File: config.mk
export PLATFORM = asap7
export DESIGN_NAME = tele_line_arbiter_flat
export DESIGN_NICKNAME = d
export VERILOG_FILES = /design/src/rtl/tele_line_arbiter_if.sv /design/src/rtl/tele_line_arbiter.sv /design/src/flat_wrapper.sv
export SDC_FILE = /design/constraint.sdc
export NUM_CORES = 1
export LEC_CHECK = 0
export BUFFER_PORTS_ARGS = -buffer_cell BUFx2_ASAP7_75t_R
export CAP_MARGIN = 20
export CORE_MARGIN = 1
export CORE_UTILIZATION = 40
export CORNER = BC
export CTS_BUF_LIST = BUFx8_ASAP7_75t_R
export DETAILED_ROUTE_END_ITERATION = 7
export PLACE_DENSITY = 0.71
export SLEW_MARGIN = 25
export SYNTH_ARGS = -nofsm -noshare
export SYNTH_HDL_FRONTEND = slang
export SYNTH_SLANG_ARGS = --single-unit
File: constraint.sdc
# times in ps, capacitances in fF
create_clock -name clk -period 515 [get_ports clk]
set_input_delay 0 -clock clk [delete_from_list [all_inputs] [get_ports clk]]
set_output_delay 0 -clock clk [all_outputs]
set_load 0.5 [all_outputs]
File: src/rtl/tele_line_arbiter_if.sv
// Handset-side request/response bundle for the trunk line arbiter.
// i_* are driven toward the arbiter and o_* are driven by the arbiter.
interface tele_line_arbiter_if #(
    parameter int N_PORTS = 4,
    parameter int ID_W    = $clog2(N_PORTS)
);
    logic [N_PORTS-1:0] i_req;
    logic [N_PORTS-1:0] i_release;
    logic [N_PORTS-1:0] i_cancel;
    logic               i_pickup;
    logic [N_PORTS-1:0] o_grant;
    logic [ID_W-1:0]    o_owner_id;
    logic               o_in_call;
    logic               o_dial_timeout;
    logic               o_call_timeout;
    logic               o_busy;

    modport master (
        output i_req, i_release, i_cancel, i_pickup,
        input  o_grant, o_owner_id, o_in_call, o_dial_timeout, o_call_timeout, o_busy
    );

    modport slave (
        input  i_req, i_release, i_cancel, i_pickup,
        output o_grant, o_owner_id, o_in_call, o_dial_timeout, o_call_timeout, o_busy
    );
endinterface

File: src/rtl/tele_line_arbiter.sv
// Round-robin trunk arbiter with dial/call sequencing; grant 1 cycle after req, all outputs registered, no backpressure.
// TELE_EMERG_PRIO_EN: port 0 always wins arbitration and is exempt from the call-duration timeout.
module tele_line_arbiter #(
    parameter int N_PORTS    = 4,
    parameter int DIAL_LIMIT = 5,
    parameter int CALL_LIMIT = 250,
    parameter int CNT_W      = 8
) (
    input  logic clk,
    input  logic reset,
    tele_line_arbiter_if.slave bus
);
    localparam int ID_W = $clog2(N_PORTS);

    typedef enum logic [2:0] {
        S_IDLE,
        S_DIAL,
        S_CONN,
        S_REL,
        S_TMO
    } state_t;

    state_t             r_state, w_state_nxt;
    logic [ID_W-1:0]    r_owner, w_owner_nxt;
    logic [ID_W-1:0]    r_rr_ptr, w_rr_nxt;
    logic [CNT_W-1:0]   r_dial_cnt, w_dial_nxt;
    logic [CNT_W-1:0]   r_call_cnt, w_call_nxt;
    logic [N_PORTS-1:0] r_grant, w_grant_nxt;
    logic [ID_W-1:0]    r_owner_id, w_owner_id_nxt;
    logic               r_in_call, w_in_call_nxt;
    logic               r_dial_to, w_dial_to_nxt;
    logic               r_call_to, w_call_to_nxt;
    logic               r_busy, w_busy_nxt;

    logic               w_found;
    logic [ID_W-1:0]    w_winner;
    logic [ID_W-1:0]    w_cand;
    logic               w_call_limited;

    function automatic logic [ID_W-1:0] wrap_inc(input logic [ID_W-1:0] v);
        return (32'(v) == N_PORTS - 1) ? '0 : v + 1'b1;
    endfunction

`ifdef TELE_EMERG_PRIO_EN
    assign w_call_limited = (r_owner != '0);
`else
    assign w_call_limited = 1'b1;
`endif

    // Search upward from the rr pointer with wrap; first hit wins.
    always_comb begin
        w_found  = 1'b0;
        w_winner = '0;
        w_cand   = r_rr_ptr;
        for (int k = 0; k < N_PORTS; k++) begin
            if (!w_found && bus.i_req[w_cand]) begin
                w_found  = 1'b1;
                w_winner = w_cand;
            end
            w_cand = wrap_inc(w_cand);
        end
`ifdef TELE_EMERG_PRIO_EN
        if (bus.i_req[0]) begin
            w_found  = 1'b1;
            w_winner = '0;
        end
`endif
    end

    always_comb begin
        w_state_nxt = r_state;
        w_owner_nxt = r_owner;
        w_rr_nxt    = r_rr_ptr;
        case (r_state)
            S_IDLE: begin
                if (w_found) begin
                    w_state_nxt = S_DIAL;
                    w_owner_nxt = w_winner;
                end
            end
            S_DIAL: begin
                if (bus.i_release[r_owner] || !bus.i_req[r_owner]) begin
                    w_state_nxt = S_REL;
                end else if (bus.i_pickup) begin
                    w_state_nxt = S_CONN;
                end else if (r_dial_cnt == CNT_W'(DIAL_LIMIT - 1)) begin
                    w_state_nxt = S_TMO;
                end
            end
            S_CONN: begin
                if (bus.i_release[r_owner]) begin
                    w_state_nxt = S_REL;
                end else if (w_call_limited && r_call_cnt == CNT_W'(CALL_LIMIT - 1)) begin
                    w_state_nxt = S_TMO;
                end
            end
            S_REL: begin
                w_state_nxt = S_IDLE;
                w_rr_nxt    = wrap_inc(r_owner);
            end
            S_TMO: begin
                if (bus.i_cancel[r_owner]) begin
                    w_state_nxt = S_IDLE;
                    w_rr_nxt    = wrap_inc(r_owner);
                end
            end
            default: begin
                w_state_nxt = S_IDLE;
            end
        endcase
    end

    // Counters run only while staying in their state; any exit clears them.
    always_comb begin
        w_dial_nxt = '0;
        w_call_nxt = '0;
        if (r_state == S_DIAL && w_state_nxt == S_DIAL) begin
            w_dial_nxt = r_dial_cnt + 1'b1;
        end
        if (r_state == S_CONN && w_state_nxt == S_CONN) begin
            w_call_nxt = (r_call_cnt == CNT_W'(CALL_LIMIT - 1)) ? r_call_cnt : r_call_cnt + 1'b1;
        end
    end

    // Moore outputs computed from the next state and registered with it.
    always_comb begin
        w_grant_nxt    = '0;
        w_owner_id_nxt = '0;
        w_in_call_nxt  = 1'b0;
        w_dial_to_nxt  = 1'b0;
        w_call_to_nxt  = 1'b0;
        w_busy_nxt     = (w_state_nxt != S_IDLE);
        if (w_state_nxt != S_IDLE) begin
            w_owner_id_nxt = w_owner_nxt;
        end
        if (w_state_nxt == S_DIAL || w_state_nxt == S_CONN || w_state_nxt == S_TMO) begin
            w_grant_nxt = N_PORTS'(1) << w_owner_nxt;
        end
        if (w_state_nxt == S_CONN) begin
            w_in_call_nxt = 1'b1;
        end
        if (w_state_nxt == S_TMO) begin
            w_dial_to_nxt = (r_state == S_DIAL) || r_dial_to;
            w_call_to_nxt = (r_state == S_CONN) || r_call_to;
        end
    end

    always_ff @(posedge clk or posedge reset) begin
        if (reset) begin
            r_state    <= S_IDLE;
            r_owner    <= '0;
            r_rr_ptr   <= '0;
            r_dial_cnt <= '0;
            r_call_cnt <= '0;
            r_grant    <= '0;
            r_owner_id <= '0;
            r_in_call  <= 1'b0;
            r_dial_to  <= 1'b0;
            r_call_to  <= 1'b0;
            r_busy     <= 1'b0;
        end else begin
            r_state    <= w_state_nxt;
            r_owner    <= w_owner_nxt;
            r_rr_ptr   <= w_rr_nxt;
            r_dial_cnt <= w_dial_nxt;
            r_call_cnt <= w_call_nxt;
            r_grant    <= w_grant_nxt;
            r_owner_id <= w_owner_id_nxt;
            r_in_call  <= w_in_call_nxt;
            r_dial_to  <= w_dial_to_nxt;
            r_call_to  <= w_call_to_nxt;
            r_busy     <= w_busy_nxt;
        end
    end

    assign bus.o_grant        = r_grant;
    assign bus.o_owner_id     = r_owner_id;
    assign bus.o_in_call      = r_in_call;
    assign bus.o_dial_timeout = r_dial_to;
    assign bus.o_call_timeout = r_call_to;
    assign bus.o_busy         = r_busy;
endmodule

File: src/flat_wrapper.sv
// flat-port wrapper written by rule: the top's interface ports become plain ports
module tele_line_arbiter_flat 
#(
    parameter int N_PORTS    = 4,
    parameter int DIAL_LIMIT = 5,
    parameter int CALL_LIMIT = 250,
    parameter int CNT_W      = 8
)
  (clk, reset, bus_i_req, bus_i_release, bus_i_cancel, bus_i_pickup, bus_o_grant, bus_o_owner_id, bus_o_in_call, bus_o_dial_timeout, bus_o_call_timeout, bus_o_busy);
  tele_line_arbiter_if #(.N_PORTS(N_PORTS)) bus_i ();
  input  logic clk;
  input  logic reset;
  input wire logic [$bits(bus_i.i_req)-1:0] bus_i_req;
  input wire logic [$bits(bus_i.i_release)-1:0] bus_i_release;
  input wire logic [$bits(bus_i.i_cancel)-1:0] bus_i_cancel;
  input wire logic [$bits(bus_i.i_pickup)-1:0] bus_i_pickup;
  output wire logic [$bits(bus_i.o_grant)-1:0] bus_o_grant;
  output wire logic [$bits(bus_i.o_owner_id)-1:0] bus_o_owner_id;
  output wire logic [$bits(bus_i.o_in_call)-1:0] bus_o_in_call;
  output wire logic [$bits(bus_i.o_dial_timeout)-1:0] bus_o_dial_timeout;
  output wire logic [$bits(bus_i.o_call_timeout)-1:0] bus_o_call_timeout;
  output wire logic [$bits(bus_i.o_busy)-1:0] bus_o_busy;
  assign bus_i.i_req = bus_i_req;
  assign bus_i.i_release = bus_i_release;
  assign bus_i.i_cancel = bus_i_cancel;
  assign bus_i.i_pickup = bus_i_pickup;
  assign bus_o_grant = bus_i.o_grant;
  assign bus_o_owner_id = bus_i.o_owner_id;
  assign bus_o_in_call = bus_i.o_in_call;
  assign bus_o_dial_timeout = bus_i.o_dial_timeout;
  assign bus_o_call_timeout = bus_i.o_call_timeout;
  assign bus_o_busy = bus_i.o_busy;
  tele_line_arbiter #(.N_PORTS(N_PORTS), .DIAL_LIMIT(DIAL_LIMIT), .CALL_LIMIT(CALL_LIMIT), .CNT_W(CNT_W)) u_core (.clk(clk), .reset(reset), .bus(bus_i));
endmodule
==> results of run 1 <==
[placed cells by master, fill, tap and decap left out, types with 2 or more instances in the layout]
| master | n |
|---|---|
| AND2x2 | 11 |
| AND3x1 | 19 |
| AND4x1 | 3 |
| AO211x2 | 2 |
| AO21x1 | 6 |
| AO221x1 | 4 |
| BUFx2 | 24 |
| BUFx8 | 5 |
| DFFASRHQNx1 | 33 |
| INVx1 | 29 |
| INVx2 | 5 |
| NAND2x1 | 15 |
| NOR2x1 | 10 |
| OA211x2 | 4 |
| OA21x2 | 10 |
| OA31x2 | 7 |
| OAI21x1 | 2 |
| OR2x2 | 7 |
| OR3x1 | 11 |
| OR4x1 | 3 |
| TIEHIx1 | 33 |
| XOR2x2 | 5 |
[kinds of logic (layout without fill, tap and decap cells)]
group                      after synthesis  count (layout)  share of synthesized area (%)
and+or+nand+nor                         82              82                           26.0
AOI/OAI and AO/OA                       38              38                           18.9
buffers and inverters                   37              63                           7.55
DFF                                     33              33                           44.0
xor gates and xnor gates                 5               5                           2.82
adders and majority gates                1               1                          0.462
other                                    1              33                          0.154
[stage by stage]
step | hold slack [ps] | utilization [%] | std cells | setup slack [ps]
global route | 3.31 | 49.5 | 315 | 263
CTS | 2.87 | 49.5 | 315 | 272
floorplan | 19.5 | - | 229 | 297
global placement | 41.4 | 48.0 | 307 | 277
detailed placement | 41.4 | 48.0 | 307 | 274
finish | 3.20 | 49.5 | 315 | 269
[sequential cells by signal, summed over array words and instances (netlist names), 2 cells and up]
name	flops
u_core.r_rr_ptr	2
u_core.r_state	3
u_core.r_owner	2
u_core.bus.o_grant	4
u_core.r_dial_cnt	8
u_core.bus.o_owner_id	2
u_core.r_call_cnt	8
[power by group]
group / internal (mW) / switching, mW / leakage [nW] / total, mW
clock: 0.0455 / 0.0342 / 0.843 / 0.0798
combinational: 0.114 / 0.109 / 10.8 / 0.224
sequential: 0.102 / 0.0276 / 3.49 / 0.129
total: 0.262 / 0.171 / 15.1 / 0.433
[final timing paths]
kind,start,end,slack (ps),depth (start not counted)
hold reg to reg,u_core.bus.o_call_timeout$_DFF_PP0_,u_core.bus.o_call_timeout$_DFF_PP0_,50,2
setup / recovery,u_core.r_owner[1]$_DFF_PP0_,u_core.bus.o_grant[3]$_DFF_PP0_,269,6
min in group asynchronous,reset,u_core.r_call_cnt[5]$_DFF_PP0_,14,2
setup reg to reg,u_core.r_owner[1]$_DFF_PP0_,u_core.bus.o_grant[3]$_DFF_PP0_,269,6
hold / removal,bus_i_req[3],u_core.r_owner[1]$_DFF_PP0_,3,3
max in group asynchronous,reset,u_core.r_state[2]$_DFF_PP0_,472,2
[layout make-up]
class | count | share of cell area [%]
clock inverters | 3 | 0.477
well taps | 60 | 5.21
clock buffers | 5 | 2.60
repair buffers | 24 | 5.21
tie cells | 33 | 4.30
inverters | 31 | 4.17
flip-flops and latches | 33 | 37.2
multi-input cells | 126 | 40.8
[routing by layer]
layer / vias to the layer above / track usage, %
M7: - / 0
M6: 0 / 0
M5: 0 / 2.04
M4: 15 / 2.07
M3: 100 / 10.4
M2: 1002 / 11.7
M1: 748 / -
[critical path, stage by stage, from the launching register on]
cell	delay (ps)
DFFASRHQNx1	72
NAND2x1	16
OA211x2	25
OA221x2	21
AND4x1	22
AO221x1	38
OA31x2	34
==> metrics.cfg, run 1 <==
[synthesis]
synth_top_area_cell = DFFASRHQNx1
synth_warnings = 1
synth_area_um2 = 28.4
ys_async_sr_fraction_pct = 100
yosys_register_bits = 33
yosys.area.top_type_share_pct = 44.0
synthTopCellsByArea = DFFASRHQNx1 44%, AND3x1 5.9%, OA31x2 5.4%
synth_ff_type = DFFASRHQNx1
synth_most_common_cell = DFFASRHQNx1
syn_avg_cell_area_um2 = 0.144
yosysUniqueCellTypes = 30
syn_inst = 197
seq_area_frac_synth_pct = 44.0
synth_common_cells = 33 x DFFASRHQNx1, 28 x INVx1, 19 x AND3x1, 15 x NAND2x1

[final_layout]
antennaDiodeCount = 0
synthToLayoutAreaGrowth_pct = 18.3
seqCellArea_um2 = 12.5
num-nets-final = 269
drive_above_1_share_pct = 32.5
n_fill_cell = 364
design_area_um2 = 33.6
multiInputGateArea_um2 = 13.7

[pwr]
power_density_nw_per_um2 = 12900
p_leak_nw = 15.1
vdd_ir_drop_max_v = 0.00277
p_total_uw = 433

[placed_design]
dpl.hpwl_um = 339
numPortBuffers = 24
placed_area_um2 = 32.6
gp_congestion = 0.528

[drt]
ant_nets = 0
wl_m2_um = 182
drt_drc_violations_left = 0
routed.top_layer = M5
routed_wl_um = 448
dr.pass1.iters = 3
drtIter0Drc = 12
vias = 1865
viasPerCell = 5.92
wl_per_cell_um = 1.42
m4_wirelength_um = 38
route.m3.wl_um = 210

[grt]
grt_usage_pct = 5.34
grt_remaining_overflow = 0
grt_pass1_wl_um = 762
grt_max_degree = 34
grt_pass1_vias = 1759

[clock_tree]
clkTransAtPathRegs_ps = 11
cts_buffers = 5
clock-sinks = 33
clockBufferDepth = 2
cts_setup_buffers = 0
cts_tree = built
cts-root-buf = BUFx8
ctsResizeCount = 0
clk_latency_ps = 36
ctsHoldBuffers = 0
cts_max_level = 2

[timing]
finalSetupViolCount = 0
maxSlewHeadroom_pct = 38.9
period_needed_ps = 246
fmax_mhz = 4070
drv_slew = 0
fin_crit_sh_pct = 47.7
hold_viol = 0
fin_skew_ps = 1.65
worst_slew_pin_slew_ps = 196
tns_ps = 0
rsz0062_at_grt = no

[floorplanning]
coreArea_um2 = 67.8
rows = 30
ios = 25
start_util_pct = 41.9
die-area_um2 = 109
fp.dieW_um = 10.4
die_h_um = 10.4

[critical_path]
cp.arrival_ps = 267
critPathKind = flop to flop
end_kind = flop
start_kind = flop
worstPathRequired_ps = 537
cp_max_fo = 12

[worst_hold_path]
hold_path.class = primary input to flop

[job]
maxCapViolations = 0

[outcome]
status = completed

(Power assumes the default switching activity.)
==> run 2: changes to the inputs <==
ABC_AREA = 1   (was unset)
clock period = 257 ps   (was 515 ps; I/O delays follow)
==> metrics.cfg, run 2 <==
[floorplanning]
rows = 33
ios = 25
coreArea_um2 = 80.4
fp.dieW_um = 11.1
die-area_um2 = 123
start_util_pct = 41.2
die_h_um = 11.1

[critical_path]
critPathMaxStageDelay_ps = 48
path_delay_family = simple AND/OR/NAND/NOR gates
cp.arrival_ps = 261
end_kind = flop
start_kind = flop
rrSetupSlack_ps = 17
critPathKind = flop to flop
crit_slowest_cell = DFFASRHQNx1
worstPathRequired_ps = 279
crit_start = u_core.r_rr_ptr[0]$_DFFE_PP0P_
worst-path-buf-inv = 2
cp.depth = 10
crit_path_frequent_cell = NAND2x1
path_cells = BUFx6f -> NAND2x1 -> NAND2x1 -> NOR2x1 -> AOI21x1 -> INVx3 -> NAND2x1 -> NOR2x2 -> OR3x2 -> NOR2x1
reg2reg_from = u_core.r_rr_ptr[0]$_DFFE_PP0P_
worstSetupEndpoint = u_core.r_dial_cnt[1]$_DFF_PP0_
r2r_cells = 10
cp_max_fo = 11
worst_r2r_endpoint = u_core.r_dial_cnt[1]$_DFF_PP0_

[final_layout]
seqCellArea_um2 = 12.5
synthToLayoutAreaGrowth_pct = 19.6
num-nets-final = 337
final_common_cell = NOR2x1
antennaDiodeCount = 0
layout_common_cells = 59 x NOR2x1, 44 x INVx1, 33 x DFFASRHQNx1, 33 x TIEHIx1, 31 x NAND2x1
multiInputGateArea_um2 = 18.1
n_fill_cell = 441
drive_above_1_share_pct = 19.8

[synthesis]
synth_area_um2 = 33.1
synth-compound-area-share_pct = 14.3
synth_top_area_cell = DFFASRHQNx1
synthAdderAreaFrac_pct = 0
yosys.area.top_type_share_pct = 37.8
synth_comb_area_leader = simple AND/OR/NAND/NOR gates
synth_common_cells = 59 x NOR2x1, 44 x INVx1, 33 x DFFASRHQNx1, 31 x NAND2x1, 22 x OAI21x1
synth_xor_area_share_pct = 6.30
synth_warnings = 1
synth_most_common_cell = NOR2x1
synth-simple-area-share_pct = 34.0
syn_inst = 258
ys_async_sr_fraction_pct = 100
yosys_register_bits = 33
synth_ff_type = DFFASRHQNx1
syn_avg_cell_area_um2 = 0.128
synthTopCellsByArea = DFFASRHQNx1 38%, NOR2x1 16%, NAND2x1 8.2%
yosysUniqueCellTypes = 27
seq_area_frac_synth_pct = 37.8

[worst_hold_path]
hold_path.class = primary input to flop

[grt]
grt_pass1_vias = 2114
grt_usage_pct = 5.56
grt_remaining_overflow = 0
grt_pass1_wl_um = 889
grt_max_degree = 34

[timing]
maxSlewHeadroom_pct = 35.5
finalSetupViolCount = 0
fmax_mhz = 4170
hold_ws_ps = 2.71
tns_ps = 0
fin_crit_sh_pct = 93.3
period_needed_ps = 240
worst_slew_pin_slew_ps = 206
hold_viol = 0
fin_skew_ps = 1.69
drv_slew = 0
rsz0062_at_grt = no

[drt]
drt_drc_violations_left = 0
ant_nets = 0
vias = 2132
viasPerCell = 5.48
wl_per_cell_um = 1.34
routed_wl_um = 521
drtIter0Drc = 9
dr.pass1.iters = 2

[placed_design]
dpl.hpwl_um = 422
numPortBuffers = 24
gp_congestion = 0.531

[pwr]
power_density_nw_per_um2 = 29500
vdd_ir_drop_max_v = 0.00649
p_leak_nw = 18.7

[clock_tree]
cts-root-buf = BUFx8
cts_tree = built
clockBufferDepth = 2
cts_max_level = 2
clock-sinks = 33
cts_buffers = 5
cts_setup_buffers = 0
clkTransAtPathRegs_ps = 10
clk_latency_ps = 35

[outcome]
status = completed

[job]
maxCapViolations = 0

run 2: cell types whose count changed after synthesis, sizes merged, moves of 6 or more:
cell | previous run | this run
AND3 | 19 | 9
OAI21 | 2 | 22
AOI21 | 0 | 8
OR3 | 11 | 2
INV | 31 | 47
NAND2 | 15 | 32
OA31 | 7 | 0
OA21 | 10 | 4
NOR2 | 10 | 61
OR2 | 7 | 1
AND2 | 11 | 2
run 2: power breakdown:
part | switching (mW) | internal [mW] | total [mW]
Sequential | 0.0328 | 0.201 | 0.234
Clock | 0.0684 | 0.124 | 0.192
Combinational | 0.478 | 0.264 | 0.742
Total | 0.579 | 0.589 | 1.17
run 2: cells by family after synthesis:
| kind of cell | Yosys count |
|---|---|
| simple gates | 118 |
| buf+inv | 51 |
| compound gates | 42 |
| flops | 33 |
| xor+xnor | 13 |
| other cells | 1 |
run 2: timing repair:
action / CTS / global route
setup endpoints to repair: 0 / 4
hold buffers: 1 / 0
resized for setup: 0 / 1
endpoints found under the hold margin: 1 / 0
run 2: per-layer routing:
metal | wire (um) | vias up | global-route usage (%)
M1 | - | 884 | -
M6 | 0 | 0 | 0
M3 | 271 | 69 | 12.0
M7 | 0 | - | 0
M4 | 26 | 20 | 1.41
M5 | 24 | 0 | 2.39
M2 | 198 | 1159 | 11.2
run 2: how the worst min path moves through the flow:
stage / cells past startpoint / slack, ps / start / to
after floorplan: 2 / 9 / bus_i_pickup / u_core.r_state[1]$_DFF_PP0_
after CTS: 4 / 3 / bus_i_pickup / u_core.r_state[1]$_DFF_PP0_
final: 4 / 3 / bus_i_pickup / u_core.r_state[1]$_DFF_PP0_
after global routing: 4 / 3 / bus_i_pickup / u_core.r_state[1]$_DFF_PP0_
after global placement: 3 / 29 / bus_i_pickup / u_core.r_state[1]$_DFF_PP0_
after detailed placement: 3 / 29 / bus_i_pickup / u_core.r_state[1]$_DFF_PP0_
run 2: final cells by class:
cell class / instances / share of cell area [%]
inverters: 47 / 5.34
tie cells: 33 / 3.65
clock inverters: 1 / 0.147
repair buffers: 29 / 5.64
flip-flops and latches: 33 / 31.6
multi-input cells: 173 / 45.7
well taps: 66 / 4.86
clock buffers: 7 / 3.10
run 2: worst min-delay path: stages:
cell and delay, ps:
BUFx2 10, BUFx2 15, OAI21x1 9, NAND2x1 12
run 2: stage by stage:
step	utilization [%]	setup WS, ps	cell area, um^2	total power, mW	std cells
after global routing	49.2	7.62	39.6	1.22	389
final	49.2	17.3	39.6	1.17	389
after floorplan	-	16.4	34.5	0.899	290
after global placement	47.5	14.1	38.2	0.978	380
after CTS	49.2	9.37	39.6	1.18	389
after detailed placement	47.5	10.2	38.2	0.982	380
==> run 3: changes to the inputs <==
PLACE_DENSITY = unset   (was 0.71)
clock period = 260 ps   (was 257 ps; I/O delays follow)
==> metrics.cfg, run 3 (synthesis gave the netlist of run 2 again) <==
[critical_path]
path_cells = BUFx6f -> NOR2x1 -> NOR2x1 -> NOR2x1 -> AOI21x1 -> INVx3 -> NAND2x1 -> NOR2x2 -> OR3x1 -> NOR2x1
cp.arrival_ps = 265
end_kind = flop
cp_max_fo = 10
start_kind = flop
critPathKind = flop to flop
crit_start = u_core.r_rr_ptr[0]$_DFFE_PP0P_
critPathMaxStageDelay_ps = 51
reg2reg_from = u_core.r_rr_ptr[0]$_DFFE_PP0P_
crit_slowest_cell = DFFASRHQNx1
worstPathRequired_ps = 282
crit_path_frequent_cell = NOR2x1

[timing]
finalSetupViolCount = 0
rsz0062_at_grt = no
worst_slack_ps = 16.9
period_needed_ps = 243
fin_crit_sh_pct = 93.5
worst_slew_pin_slew_ps = 202
hold_viol = 0
fmax_mhz = 4110
fin_skew_ps = 1.78
drv_slew = 0
tns_ps = 0
maxSlewHeadroom_pct = 36.8

[clock_tree]
clk_latency_ps = 36
clockBufferDepth = 2
ctsResizeCount = 0
clock-sinks = 33
clkTransAtPathRegs_ps = 10
cts_tree = built
cts-root-buf = BUFx8
cts_max_level = 2
cts_buffers = 5

[grt]
grt_usage_pct = 5.64
grt_max_degree = 34
grt_pass1_wl_um = 891
grt_remaining_overflow = 0
grt_pass1_vias = 2066

[drt]
vias = 2140
drtIter0Drc = 38
dr.pass1.iters = 3
routed_wl_um = 524
drt_drc_violations_left = 0
ant_nets = 0
viasPerCell = 5.49
wl_per_cell_um = 1.34

[floorplanning]
fp.dieW_um = 11.1
start_util_pct = 41.2
die_h_um = 11.1
ios = 25
die-area_um2 = 123
coreArea_um2 = 80.4
rows = 33

[placed_design]
gp_congestion = 0.525
post-place-ws_ps = 18.1
placed_area_um2 = 38.3
numPortBuffers = 24
dpl.hpwl_um = 424

[pwr]
vdd_ir_drop_max_v = 0.00667
p_leak_nw = 18.8
p_total_mw = 1.16
power_density_nw_per_um2 = 29300

[final_layout]
drive_above_1_share_pct = 19.8
antennaDiodeCount = 0
num-nets-final = 338
design_area_um2 = 39.6
finish.utilization_pct = 49.3
n_fill_cell = 458
layout_common_cells = 59 x NOR2x1, 44 x INVx1, 33 x DFFASRHQNx1, 33 x TIEHIx1, 31 x NAND2x1
final_common_cell = NOR2x1
synthToLayoutAreaGrowth_pct = 19.8

[job]
maxCapViolations = 0

[worst_hold_path]
hp-start = bus_i_pickup
hold_path.class = primary input to flop

[outcome]
status = completed

run 3: cell types whose count changed in the layout (fill, tap and decap cells not counted):
cell and change:
BUFx3 +1, OR3x1 +1, OR3x2 -1
run 3: stage by stage:
| stage | cells | hold slack (ps) |
|---|---|---|
| finish | 390 | 3.92 |
| global route | 390 | 4.06 |
| CTS | 390 | 3.49 |
| detailed placement | 381 | 30.6 |
| global placement | 381 | 29.4 |
| floorplan | 290 | 9.32 |
run 3: where the power goes:
part,internal (mW),switching (mW)
Sequential,0.199,0.0334
Combinational,0.264,0.474
Clock,0.122,0.0694
run 3: final timing paths:
kind	end	slack, ps	cells after the start
setup / recovery	u_core.r_dial_cnt[6]$_DFF_PP0_	17	10
hold / removal	u_core.r_state[1]$_DFF_PP0_	4	4
setup reg to reg	u_core.r_dial_cnt[6]$_DFF_PP0_	17	10
hold reg to reg	u_core.bus.o_call_timeout$_DFF_PP0_	50	2
max in group asynchronous	u_core.r_rr_ptr[0]$_DFFE_PP0P_	215	2
min in group asynchronous	u_core.r_call_cnt[4]$_DFF_PP0_	16	2
run 3: area by class of cell:
type	count	area [um^2]	share of cell area [%]
Clock inverter	1	0.0583	0.147
Inverter	47	2.11	5.33
Tie cell	33	1.44	3.64
Timing Repair Buffer	30	2.32	5.85
Multi-Input combinational cell	173	18.1	45.5
Tap cell	66	1.92	4.85
Clock buffer	7	1.22	3.09
Sequential cell	33	12.5	31.6
run 3: critical path, delay by kind of cell (launching register included):
family,cells,cell delay [ps]
DFF,1,51
and+or+nand+nor,7,128
buffers and inverters,2,32
AOI/OAI and AO/OA,1,15
run 3: repair_timing:
action / CTS / global route
hold endpoints to repair: 1 / 0
hold buffers: 1 / 0
setup buffers: 0 / 0
run 3: per-layer routing:
| layer | global-route usage (%) | wire [um] | vias to the layer above |
|---|---|---|---|
| M2 | 11.8 | 201 | 1171 |
| M5 | 2.08 | 19 | 0 |
| M3 | 11.9 | 274 | 61 |
| M7 | 0 | 0 | - |
| M1 | - | - | 886 |
| M6 | 0 | 0 | 0 |
| M4 | 1.64 | 29 | 22 |
